==> src/rtl/cpu7_exu_hzdctl.sv <==
// EXU hazard controller: shadows E/M/W destination state, drives bypass tags,
// detects load-use hazards, sequences the multi-cycle divider and handles stalls/flushes.
module cpu7_exu_hzdctl #(
    parameter int unsigned DIV_LAT = 16
) (
    input  logic       clk,
    input  logic       resetn,
    input  logic       valid_d,
    input  logic [4:0] rs1_d,
    input  logic [4:0] rs2_d,
    input  logic       rs1_en_d,
    input  logic       rs2_en_d,
    input  logic [4:0] rd_d,
    input  logic       wen_d,
    input  logic       ld_d,
    input  logic       div_d,
    input  logic       lsu_stall,
    input  logic       flush,
    output logic       stall_d,
    output logic       div_busy,
    output logic [4:0] byp_rd_m,
    output logic [4:0] byp_rd_w,
    output logic       byp_wen_m,
    output logic       byp_wen_w
);

    typedef enum logic {
        IDLE = 1'b0,
        BUSY = 1'b1
    } div_state_e;

    div_state_e state, state_nxt;
    logic [4:0] cnt_e, cnt_nxt;

    logic       valid_e, wen_e, ld_e, div_e;
    logic [4:0] rd_e;
    logic       valid_m, wen_m, ld_m;
    logic [4:0] rd_m;
    logic       valid_w, wen_w;
    logic [4:0] rd_w;

    logic load_use, div_hold, advance, take_d;

    always_comb begin
        load_use = valid_d & valid_e & ld_e & wen_e & (rd_e != 5'd0) &
                   ((rs1_en_d & (rs1_d == rd_e)) | (rs2_en_d & (rs2_d == rd_e)));
        div_hold = valid_e & div_e & (cnt_e != 5'd0);
        advance  = ~lsu_stall & ~div_hold;
        take_d   = valid_d & ~flush & ~load_use;
    end

    // Divider sequencer; cnt only moves while the LSU is not freezing the pipe.
    always_comb begin
        state_nxt = state;
        cnt_nxt   = cnt_e;
        unique case (state)
            IDLE: begin
                if (advance && take_d && div_d) begin
                    state_nxt = BUSY;
                    cnt_nxt   = 5'(DIV_LAT - 1);
                end
            end
            BUSY: begin
                if (!lsu_stall) begin
                    cnt_nxt = cnt_e - 5'd1;
                    if (cnt_e == 5'd1) state_nxt = IDLE;
                end
            end
            default: state_nxt = IDLE;
        endcase
        if (flush) begin
            state_nxt = IDLE;
            cnt_nxt   = '0;
        end
    end

    always_ff @(posedge clk or negedge resetn) begin
        if (!resetn) begin
            state <= IDLE;
            cnt_e <= '0;
        end else begin
            state <= state_nxt;
            cnt_e <= cnt_nxt;
        end
    end

    always_ff @(posedge clk or negedge resetn) begin
        if (!resetn) begin
            valid_e <= 1'b0;
            rd_e    <= '0;
            wen_e   <= 1'b0;
            ld_e    <= 1'b0;
            div_e   <= 1'b0;
            valid_m <= 1'b0;
            rd_m    <= '0;
            wen_m   <= 1'b0;
            ld_m    <= 1'b0;
            valid_w <= 1'b0;
            rd_w    <= '0;
            wen_w   <= 1'b0;
        end else if (advance) begin
            valid_w <= valid_m;
            rd_w    <= rd_m;
            wen_w   <= wen_m;
            valid_m <= valid_e;
            rd_m    <= rd_e;
            wen_m   <= wen_e;
            ld_m    <= ld_e;
            valid_e <= take_d;
            rd_e    <= rd_d;
            wen_e   <= wen_d;
            ld_e    <= ld_d;
            div_e   <= div_d;
        end else begin
            // While the divider holds E, older instructions keep retiring out of M/W.
            if (div_hold && !lsu_stall) begin
                valid_w <= valid_m;
                rd_w    <= rd_m;
                wen_w   <= wen_m;
                valid_m <= 1'b0;
            end
            if (flush) valid_e <= 1'b0;
        end
    end

    always_comb begin
        stall_d   = resetn & ~flush & (lsu_stall | div_hold | load_use);
        div_busy  = div_hold;
        byp_rd_m  = rd_m;
        byp_rd_w  = rd_w;
        byp_wen_m = valid_m & wen_m & ~ld_m;
        byp_wen_w = valid_w & wen_w;
    end

endmodule

==> config.mk <==
export PLATFORM = ihp-sg13g2
export DESIGN_NAME = cpu7_exu_hzdctl
export DESIGN_NICKNAME = d
export VERILOG_FILES = /design/src/rtl/cpu7_exu_hzdctl.sv
export SDC_FILE = /design/constraint.sdc
export NUM_CORES = 1
export LEC_CHECK = 0
export BUFFER_PORTS_ARGS = -buffer_cell sg13g2_buf_2
export CAP_MARGIN = 20
export CORE_UTILIZATION = 58
export DETAILED_ROUTE_END_ITERATION = 10
export PLACE_DENSITY = 0.88
export RECOVER_POWER = 50
export SYNTH_ARGS = -nofsm -noshare
export SYNTH_HDL_FRONTEND = slang
export SYNTH_SLANG_ARGS = --single-unit
==> constraint.sdc <==
create_clock -name clk -period 3 [get_ports clk]
set_input_delay 0.3 -clock clk [delete_from_list [all_inputs] [get_ports clk]]
set_output_delay 0.3 -clock clk [all_outputs]
set_load 0.03 [all_outputs]
### Word level (Yosys, flattened, before mapping)

Index checks and enable logic that the tools add are counted.

* $add $sub $neg: 1
* multiply operators: 0
* divide/modulo/power cells: 0
* $lt $le $gt $ge: 0
* eq/ne operators: 5
* shifts and indexed selects: 0
* multiplexer cells: 19
* bitwise operators: 26
* reductions and logical operators: 9

Operators with widths (number)
* two-way mux 5 bit: 5
* AND 1 bit: 17
* two-way mux 1 bit: 12
* == test 5 bit: 2
* case mux 5 bit (2 select lines): 1
* nonzero test 5 bit: 2
* inequality test 3 bit (second input constant): 2
* NOT 1 bit: 6
* == test 5 x 1 -> 1 bit (second input constant): 1
* subtractor 5 x 1 -> 5 bit (second input constant): 1
* nonzero test 2 bit: 2
* logical AND 1 bit: 3
* bitwise OR 1 bit: 3
* case mux 1 bit (2 select lines): 1
* AND reduction 2 bit: 1
* logical NOT 1 bit: 1

* register bits after elaboration: 30
* latch bits: 0
* RAM bits: 0
* ROM bits: 0
* bits of input ports: 25
* output and inout bits: 14
* word-level logic and storage cells: 74
* memories kept: 0

### Longest topological paths before layout

Gate-level depths: netlist of run 1.

* depth in word-level cells: 12
* depth in mapped cells: 7
* mapped depth without buffers: 5

### Worst setup path before layout of run 1

OpenSTA, ideal clock, no wires.

* kind: input to output
* from: in rs1_d[2]
* to: out stall_d
* data arrival time: 1.047 ns
* data required time: 2.700 ns
* setup slack: 1.653 ns
* stages: 5
* buffers on the path: 0
* cell sequence: xor2_1 -> nor4_1 -> a22oi_1 -> o21ai_1 -> and3_1

* cells in the longest elaborated chain, start to end: 6

RTL lines
* from (decl): line 9 `input logic [4:0] rs1_d,`
* == test 5 bit: line 46 `((rs1_en_d & (rs1_d == rd_e)) | (rs2_en_d & (rs2_d == rd_e)));`
* AND 1 bit: line 46
* bitwise OR 1 bit: line 46
* AND 1 bit: line 45 `load_use = valid_d & valid_e & ld_e & wen_e & (rd_e != 5'd0) &`
* bitwise OR 1 bit: line 127 `stall_d = resetn & ~flush & (lsu_stall | div_hold | load_use);`
* AND 1 bit: line 127
* to (decl): line 19 `output logic stall_d,`

Every way passes these cells.

### Worst setup path in the final report of run 1

* from: reg rd_e[2]
* to: out stall_d

* cells in the longest elaborated chain, start to end: 6
* elaborated cells between the ends (all ways): 10
* classes of those cells: 2 x eq/ne; 7 x bitwise; 1 x reduce/logical

RTL lines
* from (decl): line 36 `logic [4:0] rd_e;`
* from (signal assigned): line 110 `rd_e <= rd_d;`
* == test 5 bit: line 46
* AND 1 bit: line 46
* bitwise OR 1 bit: line 46
* AND 1 bit *: line 45
* bitwise OR 1 bit *: line 127
* AND 1 bit *: line 127

Every way passes the cells marked *; elsewhere a longest branch is shown, timed or not.

==> flow_summary.toml, run 1 <==
[die]
tap_cells = 0
die_h_um = 104
core_um2 = 4410
std_cell_rows = 17
dieArea_um2 = 10800
start_util_pct = 62.5
die_x_um = 104
io_pins = 39

[route]
dr_wl_metal3_um = 2170
routed_wl_um = 4850
via_per_inst = 6.04
drc = 0
wl_metal4_um = 73
avgRoutedWirePerCell_um = 26.3
dr.pass1.iters = 4
vias = 1111
ant_nets = 0
drt-metal2-wl_um = 2600
initialDrtViolationCount = 85

[critical_path]
worstPathArrival_ns = 1.41
endpoint_kind = "output port"
cp.required_ns = 2.70
rr_worst_depth = 5
startpoint = "rd_e[2]$_DFFE_PN0P_"
start_kind = "flip-flop"
crit_fanout = 5
worstReg2RegEnd = "rd_e[2]$_DFFE_PN0P_"
r2r_start = "cnt_e[2]$_DFFE_PN0P_"
crit_type = "flip-flop to output port"
r2r_setup_slack_ns = 1.73
worstSetupEndpoint = "stall_d"

[sta]
tns_ns = 0
worstMarginPinSlew_ns = 0.278
rsz0062_at_grt = "no"
setup_violations = 0
hold_viol = 0
period_needed_ns = 1.71
finalCritPeriodShare_pct = 56.8
clock_skew_ns = 0.0139
slew_headroom_pct = 88.9
fanout_violations = 0
slew_viol_final = 0
hold_ws_ns = 0.224
max_freq_mhz = 586

[final_layout]
synthToLayoutAreaGrowth_pct = 14.9
fin_area_um2 = 3170
drive_gt1_share_pct = 31.5
final_util_pct = 71.8
nets = 209
n_antenna_cell = 0

[synthesis]
yosys.area.top_type = "dfrbpq_1"
synth_ff_type = "dfrbpq_1"
yosysSeqAreaShare_pct = 53.3
syn_nets = 157
netlist_instances = 132
synthTopCellsByArea = "dfrbpq_1, mux2_1, mux2_2"
avgSynthCellArea_um2 = 20.9
synth_top_area_share_pct = 53.3
syn-cell-area_um2 = 2760
synth_seq_cells = 30
yosys_warnings = 1
ys_types = 30

[power]
p_clk_share_pct = 15.8
p_total_uw = 932
p_per_area_nw_per_um2 = 294
p_sw_uw = 192
swShare_pct = 20.6
peakVddDrop_uv = 3010
power.internal_uw = 740
pwr-share-seq_pct = 68.0
p_leak_uw = 0.101
power_frac_comb_pct = 16.2

[placed_design]
gp_congestion = 0.557
port_buffers = 38
place_area_um2 = 3080
hpwl_um = 3860

[outcome]
outcome = "complete, no violations"

[clocking]
cts_sinks = 30
clk_pin_slew_ns = 0.05
clk_latency_ns = 0.23
postCtsResizedCells = 0
cts_max_level = 3
ctsHoldBuffers = 0
cts_root_buffer = "buf_2"
cts_buffers = 9
cts_setup_buffers = 0
cts_tree = "built"
clk_path_buf_depth = 2

[job]
cap_violations = 0

[min_path]
hp-class = "primary input to flip-flop"

[global_routing]
grt_max_degree = 9
grt.total_usage_pct = 6.94
first_global_vias = 1225
grt_pass1_wl_um = 7970
grt-ovfl-total = 0
grt_antenna_before_repair = 0
[cells in the mapped netlist, types with 3 or more instances]
library cell,number
mux2_1,14
and2_1,3
buf_4,4
xor2_1,11
a221oi_1,3
nor3_1,4
a21oi_1,3
mux2_2,8
nor4_1,3
nor2_1,4
dfrbpq_1,30
nor2b_1,3
nand2_1,7
inv_1,5
o21ai_1,10
xnor2_1,3
[per-stage QoR]
step                      setup WS [ns]  std cells
final                              1.29        184
after global routing               1.10        184
after CTS                          1.29        184
after detailed placement           1.44        173
after global placement             1.48        173
after floorplan                    1.65        132
[layout make-up]
| type | count | area, um2 |
|---|---|---|
| Clock buffer | 9 | 81.6 |
| Clock inverter | 2 | 10.9 |
| Fill cell | 182 | 1240 |
| Inverter | 5 | 27.2 |
| Multi-Input combinational cell | 91 | 1170 |
| Sequential cell | 30 | 1470 |
| Timing Repair Buffer | 47 | 406 |
[state kept, by name, indices dropped and copies added, names as in the netlist]
signal / flops
byp_rd_m: 5
rd_e: 5
byp_rd_w: 5
ld_m: 1
valid_m: 1
valid_w: 1
state: 1
wen_w: 1
div_e: 1
cnt_e: 5
valid_e: 1
wen_e: 1
ld_e: 1
wen_m: 1
[per-layer routing]
metal	global-route usage, %	part of all wire (%)
Metal5	0	0
Metal4	0	1.5
Metal3	10.6	45
Metal2	18.1	54
[cells in the final DEF (no fill, tap or decap), types with 2 or more instances in the layout]
| cell type | n |
|---|---|
| a21o_1 | 2 |
| a21oi_1 | 3 |
| a221oi_1 | 3 |
| and2_1 | 3 |
| buf_1 | 11 |
| buf_2 | 45 |
| dfrbpq_1 | 30 |
| inv_1 | 7 |
| mux2_1 | 14 |
| mux2_2 | 8 |
| nand2_1 | 7 |
| nand2b_1 | 2 |
| nor2_1 | 4 |
| nor2b_1 | 3 |
| nor3_1 | 4 |
| nor4_1 | 3 |
| o21ai_1 | 10 |
| or2_1 | 2 |
| xnor2_1 | 3 |
| xor2_1 | 11 |
[worst max-delay path: stages (launching register included)]
cell,delay [ns]
dfrbpq_1,0.24
xor2_1,0.13
nor4_1,0.17
a22oi_1,0.17
o21ai_1,0.20
and3_1,0.17
buf_2,0.12
[how the worst min path moves through the flow]
stage	depth (start not counted)	slack [ns]	to	startpoint
after floorplan	2	0.27	valid_m$_DFFE_PN0P_	valid_m$_DFFE_PN0P_
after global placement	2	0.29	valid_m$_DFFE_PN0P_	valid_m$_DFFE_PN0P_
after detailed placement	2	0.29	valid_m$_DFFE_PN0P_	valid_m$_DFFE_PN0P_
after CTS	2	0.21	valid_e$_DFFE_PN0P_	flush
after global routing	2	0.20	valid_e$_DFFE_PN0P_	flush
final	2	0.22	valid_e$_DFFE_PN0P_	flush
[power groups by stage]
stage | clock [uW] | combinational, uW | sequential (uW)
3_3_place_gp | 0 | 147 | 639
5_1_grt | 171 | 164 | 638
4_1_cts | 153 | 153 | 634
6_report | 147 | 151 | 634
2_1_floorplan | 0 | 80.0 | 657
3_5_place_dp | 0 | 153 | 641
[cell families (layout without fill, tap and decap cells)]
group / after synthesis / after routing / share of synthesized area, %
AO/OA/AOI/OAI: 20 / 20 / 7.70
flip-flops: 30 / 30 / 53.3
AND/OR/NAND/NOR: 35 / 35 / 12.4
multiplexers: 22 / 22 / 15.0
XOR/XNOR: 14 / 14 / 7.37
buffers and inverters: 11 / 63 / 4.21
(Power assumes the default switching activity.)
==> run 2, diff against run 1 <==
--- a/config.mk
+++ b/config.mk
@@ -5,11 +5,12 @@
 export SDC_FILE = /design/constraint.sdc
 export NUM_CORES = 1
 export LEC_CHECK = 0
+export ABC_AREA = 1
 export BUFFER_PORTS_ARGS = -buffer_cell sg13g2_buf_2
 export CAP_MARGIN = 20
-export CORE_UTILIZATION = 58
+export CORE_UTILIZATION = 54
 export DETAILED_ROUTE_END_ITERATION = 10
-export PLACE_DENSITY = 0.88
+export PLACE_DENSITY = 0.82
 export RECOVER_POWER = 50
 export SYNTH_ARGS = -nofsm -noshare
 export SYNTH_HDL_FRONTEND = slang
==> constraint.sdc (replaced) <==
create_clock -name clk -period 1.6 [get_ports clk]
set_input_delay 0.16 -clock clk [delete_from_list [all_inputs] [get_ports clk]]
set_output_delay 0.16 -clock clk [all_outputs]
set_load 0.03 [all_outputs]
==> run 2 against run 1 <==
  * Routed wire length increased by 7.2%
  * Critical path depth increased by 5
  * Die area increased by 6.1%
  * Synthesized cell count increased by 47%
  * Critical path type unchanged
  * Critical endpoint unchanged
==> flow_summary.toml, run 2 <==
[sta]
rsz0062_at_grt = "no"
worstMarginPinSlew_ns = 0.235
max_freq_mhz = 696
worst_slack_ns = 0.162
tns_ns = 0
hold_viol = 0
slew_headroom_pct = 90.6
fanout_violations = 0
period_needed_ns = 1.44
setup_violations = 0
hold_ws_ns = 0.115
clock_skew_ns = 0.00433
slew_viol_final = 0
finalCritPeriodShare_pct = 89.9

[placed_design]
hpwl_um = 4230
port_buffers = 38
pre_cts_ws_ns = 0.212
gp_congestion = 0.521

[die]
dieArea_um2 = 11500
std_cell_rows = 18
start_util_pct = 57.6
io_pins = 39
die_h_um = 107
core_um2 = 4870
die_x_um = 107
tap_cells = 0

[global_routing]
grt_antenna_before_repair = 0
grt.total_usage_pct = 7.03
grt-ovfl-total = 0
grt_pass1_wl_um = 8550
grt_max_degree = 9
first_global_vias = 1402

[critical_path]
r2r_setup_slack_ns = 0.23
crit_fanout = 5
cpMaxStageDelayCell = "dfrbpq_1"
crit_buf_inv = 3
cp_top_family = "simple AND/OR/NAND/NOR gates"
start_kind = "flip-flop"
worstPathArrival_ns = 1.28
crit_type = "flip-flop to output port"
endpoint_kind = "output port"
cp.required_ns = 1.44
cp_cell_sequence = "nor2_2 > nand2_2 > nor2_2 > nand2b_1 > nand2b_1 > inv_1 > nor2_2 > inv_1 > a21oi_1 > nor3_1 > buf_2"
path_common_cell = "nor2_2"
critPathMaxStageDelay_ns = 0.21

[final_layout]
final_common_cell = "nand2_1"
drive_gt1_share_pct = 19.6
synthToLayoutAreaGrowth_pct = 18.8
n_antenna_cell = 0
final_cell_mix = "nand2_1, buf_2, dfrbpq_1"
nets = 275

[job]
cap_violations = 0

[power]
p_sw_uw = 360
swShare_pct = 20.2
power.internal_uw = 1420
p_total_uw = 1780
peakVddDrop_uv = 5710
power_frac_comb_pct = 14.1
p_per_area_nw_per_um2 = 536
pwr-share-seq_pct = 64.9
p_leak_uw = 0.114
p_clk_share_pct = 21.0

[synthesis]
syn_nets = 219
synth_top_area_share_pct = 52.4
synth_common_cells = "nand2_1, dfrbpq_1, inv_1"
avgSynthCellArea_um2 = 14.4
synth_seq_cells = 30
yosysSeqAreaShare_pct = 52.4
ys_types = 22
yosys.area.top_type = "dfrbpq_1"
yosys_warnings = 1
synth.most_common_cell = "nand2_1"
synthTopCellsByArea = "dfrbpq_1, nand2_1, o21ai_1"
synth_ff_type = "dfrbpq_1"
netlist_instances = 194
syn-cell-area_um2 = 2800

[route]
via_per_inst = 5.56
dr.pass1.iters = 4
avgRoutedWirePerCell_um = 20.8
initialDrtViolationCount = 58
ant_nets = 0
drc = 0
routed_wl_um = 5200
vias = 1389

[clocking]
clk_path_buf_depth = 2
clk_latency_ns = 0.21
clk_pin_slew_ns = 0.04
cts_tree = "built"
postCtsResizedCells = 0
cts_max_level = 3
cts_root_buffer = "buf_4"
cts_sinks = 30
cts_buffers = 9

[min_path]
hp-class = "primary input to flip-flop"

[outcome]
outcome = "complete, no violations"
[run 2: tightest hold or removal path, delay by kind of cell]
| kind | cells | cell delay [ns] |
|---|---|---|
| and+or+nand+nor | 1 | 0.03 |
| AOI/OAI and AO/OA | 1 | 0.04 |
| buffers and inverters | 1 | 0.06 |
[run 2: path summary, 6_finish.rpt]
kind	from	to	depth (start not counted)
max	cnt_e[0]$_DFFE_PN0P_	stall_d	11
min	rd_d[2]	rd_e[2]$_DFFE_PN0P_	3
max reg2reg	cnt_e[0]$_DFFE_PN0P_	cnt_e[2]$_DFFE_PN0P_	11
min reg2reg	valid_w$_DFFE_PN0P_	valid_w$_DFFE_PN0P_	2
max in group asynchronous	resetn	rd_e[0]$_DFFE_PN0P_	3
min in group asynchronous	resetn	byp_rd_w[1]$_DFFE_PN0P_	1
[run 2: final cells by class]
type	instances	area (um2)
multi-input cells	131	1140
fillers	237	1530
inverters	27	147
clock inverters	2	10.9
repair buffers	51	434
flip-flops and latches	30	1470
clock buffers	9	131
[run 2: metal layers]
| metal | GRT usage (%) | share of wire [%] | routed length, um |
|---|---|---|---|
| Metal5 | 0 | 0.15 | 8 |
| Metal3 | 10.9 | 43 | 2250 |
| Metal2 | 18.2 | 52 | 2680 |
| Metal4 | 0 | 5.0 | 258 |
[run 2: timing repair]
action | in CTS | in global routing
setup endpoints to repair | 0 | 1
endpoints found under the hold margin | 0 | 0
hold buffers | 0 | 0
setup buffers | 0 | 1
[run 2: power by group through the flow]
stage,sequential [uW],combinational (uW),clock [uW]
floorplan,1200,123,0
global placement,1170,247,0
detailed placement,1170,253,0
CTS,1160,254,382
global route,1170,280,409
finish,1160,251,374
[run 2: logic make-up (layout without fill, tap and decap cells)]
| kind of cell | after synthesis | in the layout | synth area share (%) |
|---|---|---|---|
| AO/OA/AOI/OAI | 28 | 28 | 9.39 |
| XOR/XNOR | 4 | 4 | 2.07 |
| multiplexers | 2 | 2 | 1.29 |
| AND/OR/NAND/NOR | 97 | 97 | 27.9 |
| flip-flops | 30 | 30 | 52.4 |
| buffers and inverters | 33 | 89 | 6.93 |
[run 2: stage by stage]
stage               cells  utilization [%]  cell area (um2)
floorplan             194                -             2800
detailed placement    238             65.5             3190
finish                250             68.5             3330
CTS                   249             68.5             3330
global placement      238             65.5             3190
global route          250             68.5             3330
==> run 3, diff against run 2 <==
--- a/config.mk
+++ b/config.mk
@@ -5,7 +5,7 @@
 export SDC_FILE = /design/constraint.sdc
 export NUM_CORES = 1
 export LEC_CHECK = 0
-export ABC_AREA = 1
+export ABC_AREA = 0
 export BUFFER_PORTS_ARGS = -buffer_cell sg13g2_buf_2
 export CAP_MARGIN = 20
 export CORE_UTILIZATION = 54
==> run 3 against run 2 <==
  * Via count decreased by 17%
  * Register-to-register slack gained 0.05 ns
  * Routed wire length is 3.0% lower
  * Non-clock buffer count grew 1
  * Critical endpoint unchanged
  * Largest power group unchanged
  * Highest routed layer is now Metal4
==> flow_summary.toml, run 3 (same netlist as run 1, synthesis figures left out) <==
[outcome]
outcome = "complete, no violations"

[global_routing]
grt-ovfl-total = 0
grt_max_degree = 9
grt_antenna_before_repair = 0
first_global_vias = 1160
grt_pass1_wl_um = 7980
grt.total_usage_pct = 6.80

[sta]
hold_viol = 0
worstMarginPinSlew_ns = 0.268
setup_violations = 0
tns_ns = 0
finalCritPeriodShare_pct = 89.2
rsz0062_at_grt = "no"
period_needed_ns = 1.43
slew_headroom_pct = 89.3
worst_slack_ns = 0.173
max_freq_mhz = 701
fanout_violations = 0
hold_ws_ns = 0.114
slew_viol_final = 0
clock_skew_ns = 0.00263

[clocking]
cts_tree = "built"
clk_pin_slew_ns = 0.04
cts_buffers = 9
cts_root_buffer = "buf_4"
clk_path_buf_depth = 2
cts_max_level = 3
cts_sinks = 30
clk_latency_ns = 0.22

[critical_path]
cp_cell_sequence = "xor2_1 > nor4_2 > a22oi_1 > o21ai_1 > and3_1 > buf_2"
cp.required_ns = 1.44
crit_type = "flip-flop to output port"
rr_worst_depth = 6
start_kind = "flip-flop"
cpMaxStageDelayCell = "dfrbpq_2"
endpoint_kind = "output port"
critPathMaxStageDelay_ns = 0.22
crit_fanout = 5
worstPathArrival_ns = 1.27

[route]
vias = 1148
drc = 0
initialDrtViolationCount = 88
wl_metal4_um = 186
drt-metal2-wl_um = 2670
routed_wl_um = 5040
ant_nets = 0
dr_wl_metal3_um = 2180
dr.pass1.iters = 4
via_per_inst = 6.07
avgRoutedWirePerCell_um = 26.7

[final_layout]
nets = 214
final_common_cell = "buf_2"
n_antenna_cell = 0
drive_gt1_share_pct = 29.6
fin_area_um2 = 3270
synthToLayoutAreaGrowth_pct = 18.5
final_cell_mix = "buf_2, dfrbpq_1, buf_1"

[die]
core_um2 = 4830
io_pins = 39
tap_cells = 0
dieArea_um2 = 11300
die_x_um = 106
start_util_pct = 57.0
std_cell_rows = 18
die_h_um = 106

[min_path]
hp-class = "primary input to flip-flop"
whs_path_depth = 2

[placed_design]
gp_congestion = 0.572
place_area_um2 = 3080
hpwl_um = 3890
port_buffers = 38
pre_cts_ws_ns = 0.267

[power]
peakVddDrop_uv = 4660
p_total_uw = 1860
p_per_area_nw_per_um2 = 569
p_leak_uw = 0.116

[job]
cap_violations = 0
## run 3: cell types whose count changed in the layout (fill, tap and decap cells not counted), sizes merged, moves of 3 or more
cell	change
nand2	-47
inv	-22
mux2	+20
nand3	-14
o21ai	-10
nor2	-9
xor2	+8
and2	+3
nor4	+3
or2	+3
## run 3: power by group
group          internal (uW)  total, uW  switching [uW]
logic                    138        283             145
registers               1140       1190            56.8
clock network            209        381             172
## run 3: final timing paths
kind | slack (ns) | to | from
hold reg to reg | 0.30 | valid_m$_DFFE_PN0P_ | valid_m$_DFFE_PN0P_
setup reg to reg | 0.28 | rd_e[1]$_DFFE_PN0P_ | cnt_e[2]$_DFFE_PN0P_
max in group asynchronous | 0.96 | byp_rd_w[2]$_DFFE_PN0P_ | resetn
hold / removal | 0.11 | cnt_e[2]$_DFFE_PN0P_ | flush
setup / recovery | 0.17 | stall_d | rd_e[2]$_DFFE_PN0P_
min in group asynchronous | 0.22 | rd_e[4]$_DFFE_PN0P_ | resetn
## run 3: layer usage
metal | share of wire, % | GRT usage [%]
Metal2 | 53 | 17.9
Metal3 | 43 | 10.2
Metal4 | 3.7 | 0
Metal5 | 0 | 0
## run 3: per-stage QoR
step,std cells,util (%)
2_1_floorplan,132,-
3_3_place_gp,174,63.8
3_5_place_dp,174,63.8
4_1_cts,185,66.7
5_1_grt,189,67.6
6_report,189,67.6
## run 3: what timing repair did
item | in CTS | in global routing
endpoints found under the setup margin | 0 | 1
resized for setup | 0 | 4
endpoints found under the hold margin | 0 | 0
setup buffers | 0 | 4
hold buffers | 0 | 0
## run 3: worst max-delay path, delay by kind of cell (launching register included)
| kind | cells | cell delay [ns] |
|---|---|---|
| compound gates | 2 | 0.28 |
| flops | 1 | 0.22 |
| xor+xnor | 1 | 0.12 |
| simple gates | 2 | 0.31 |
| buf+inv | 1 | 0.11 |
## run 3: final cells by class
class / count / area (um2)
clock inverter: 2 / 10.9
timing repair buffer: 52 / 432
clock buffer: 9 / 131
sequential: 30 / 1470
fill: 245 / 1570
multi-input combinational: 91 / 1190
inverter: 5 / 27.2
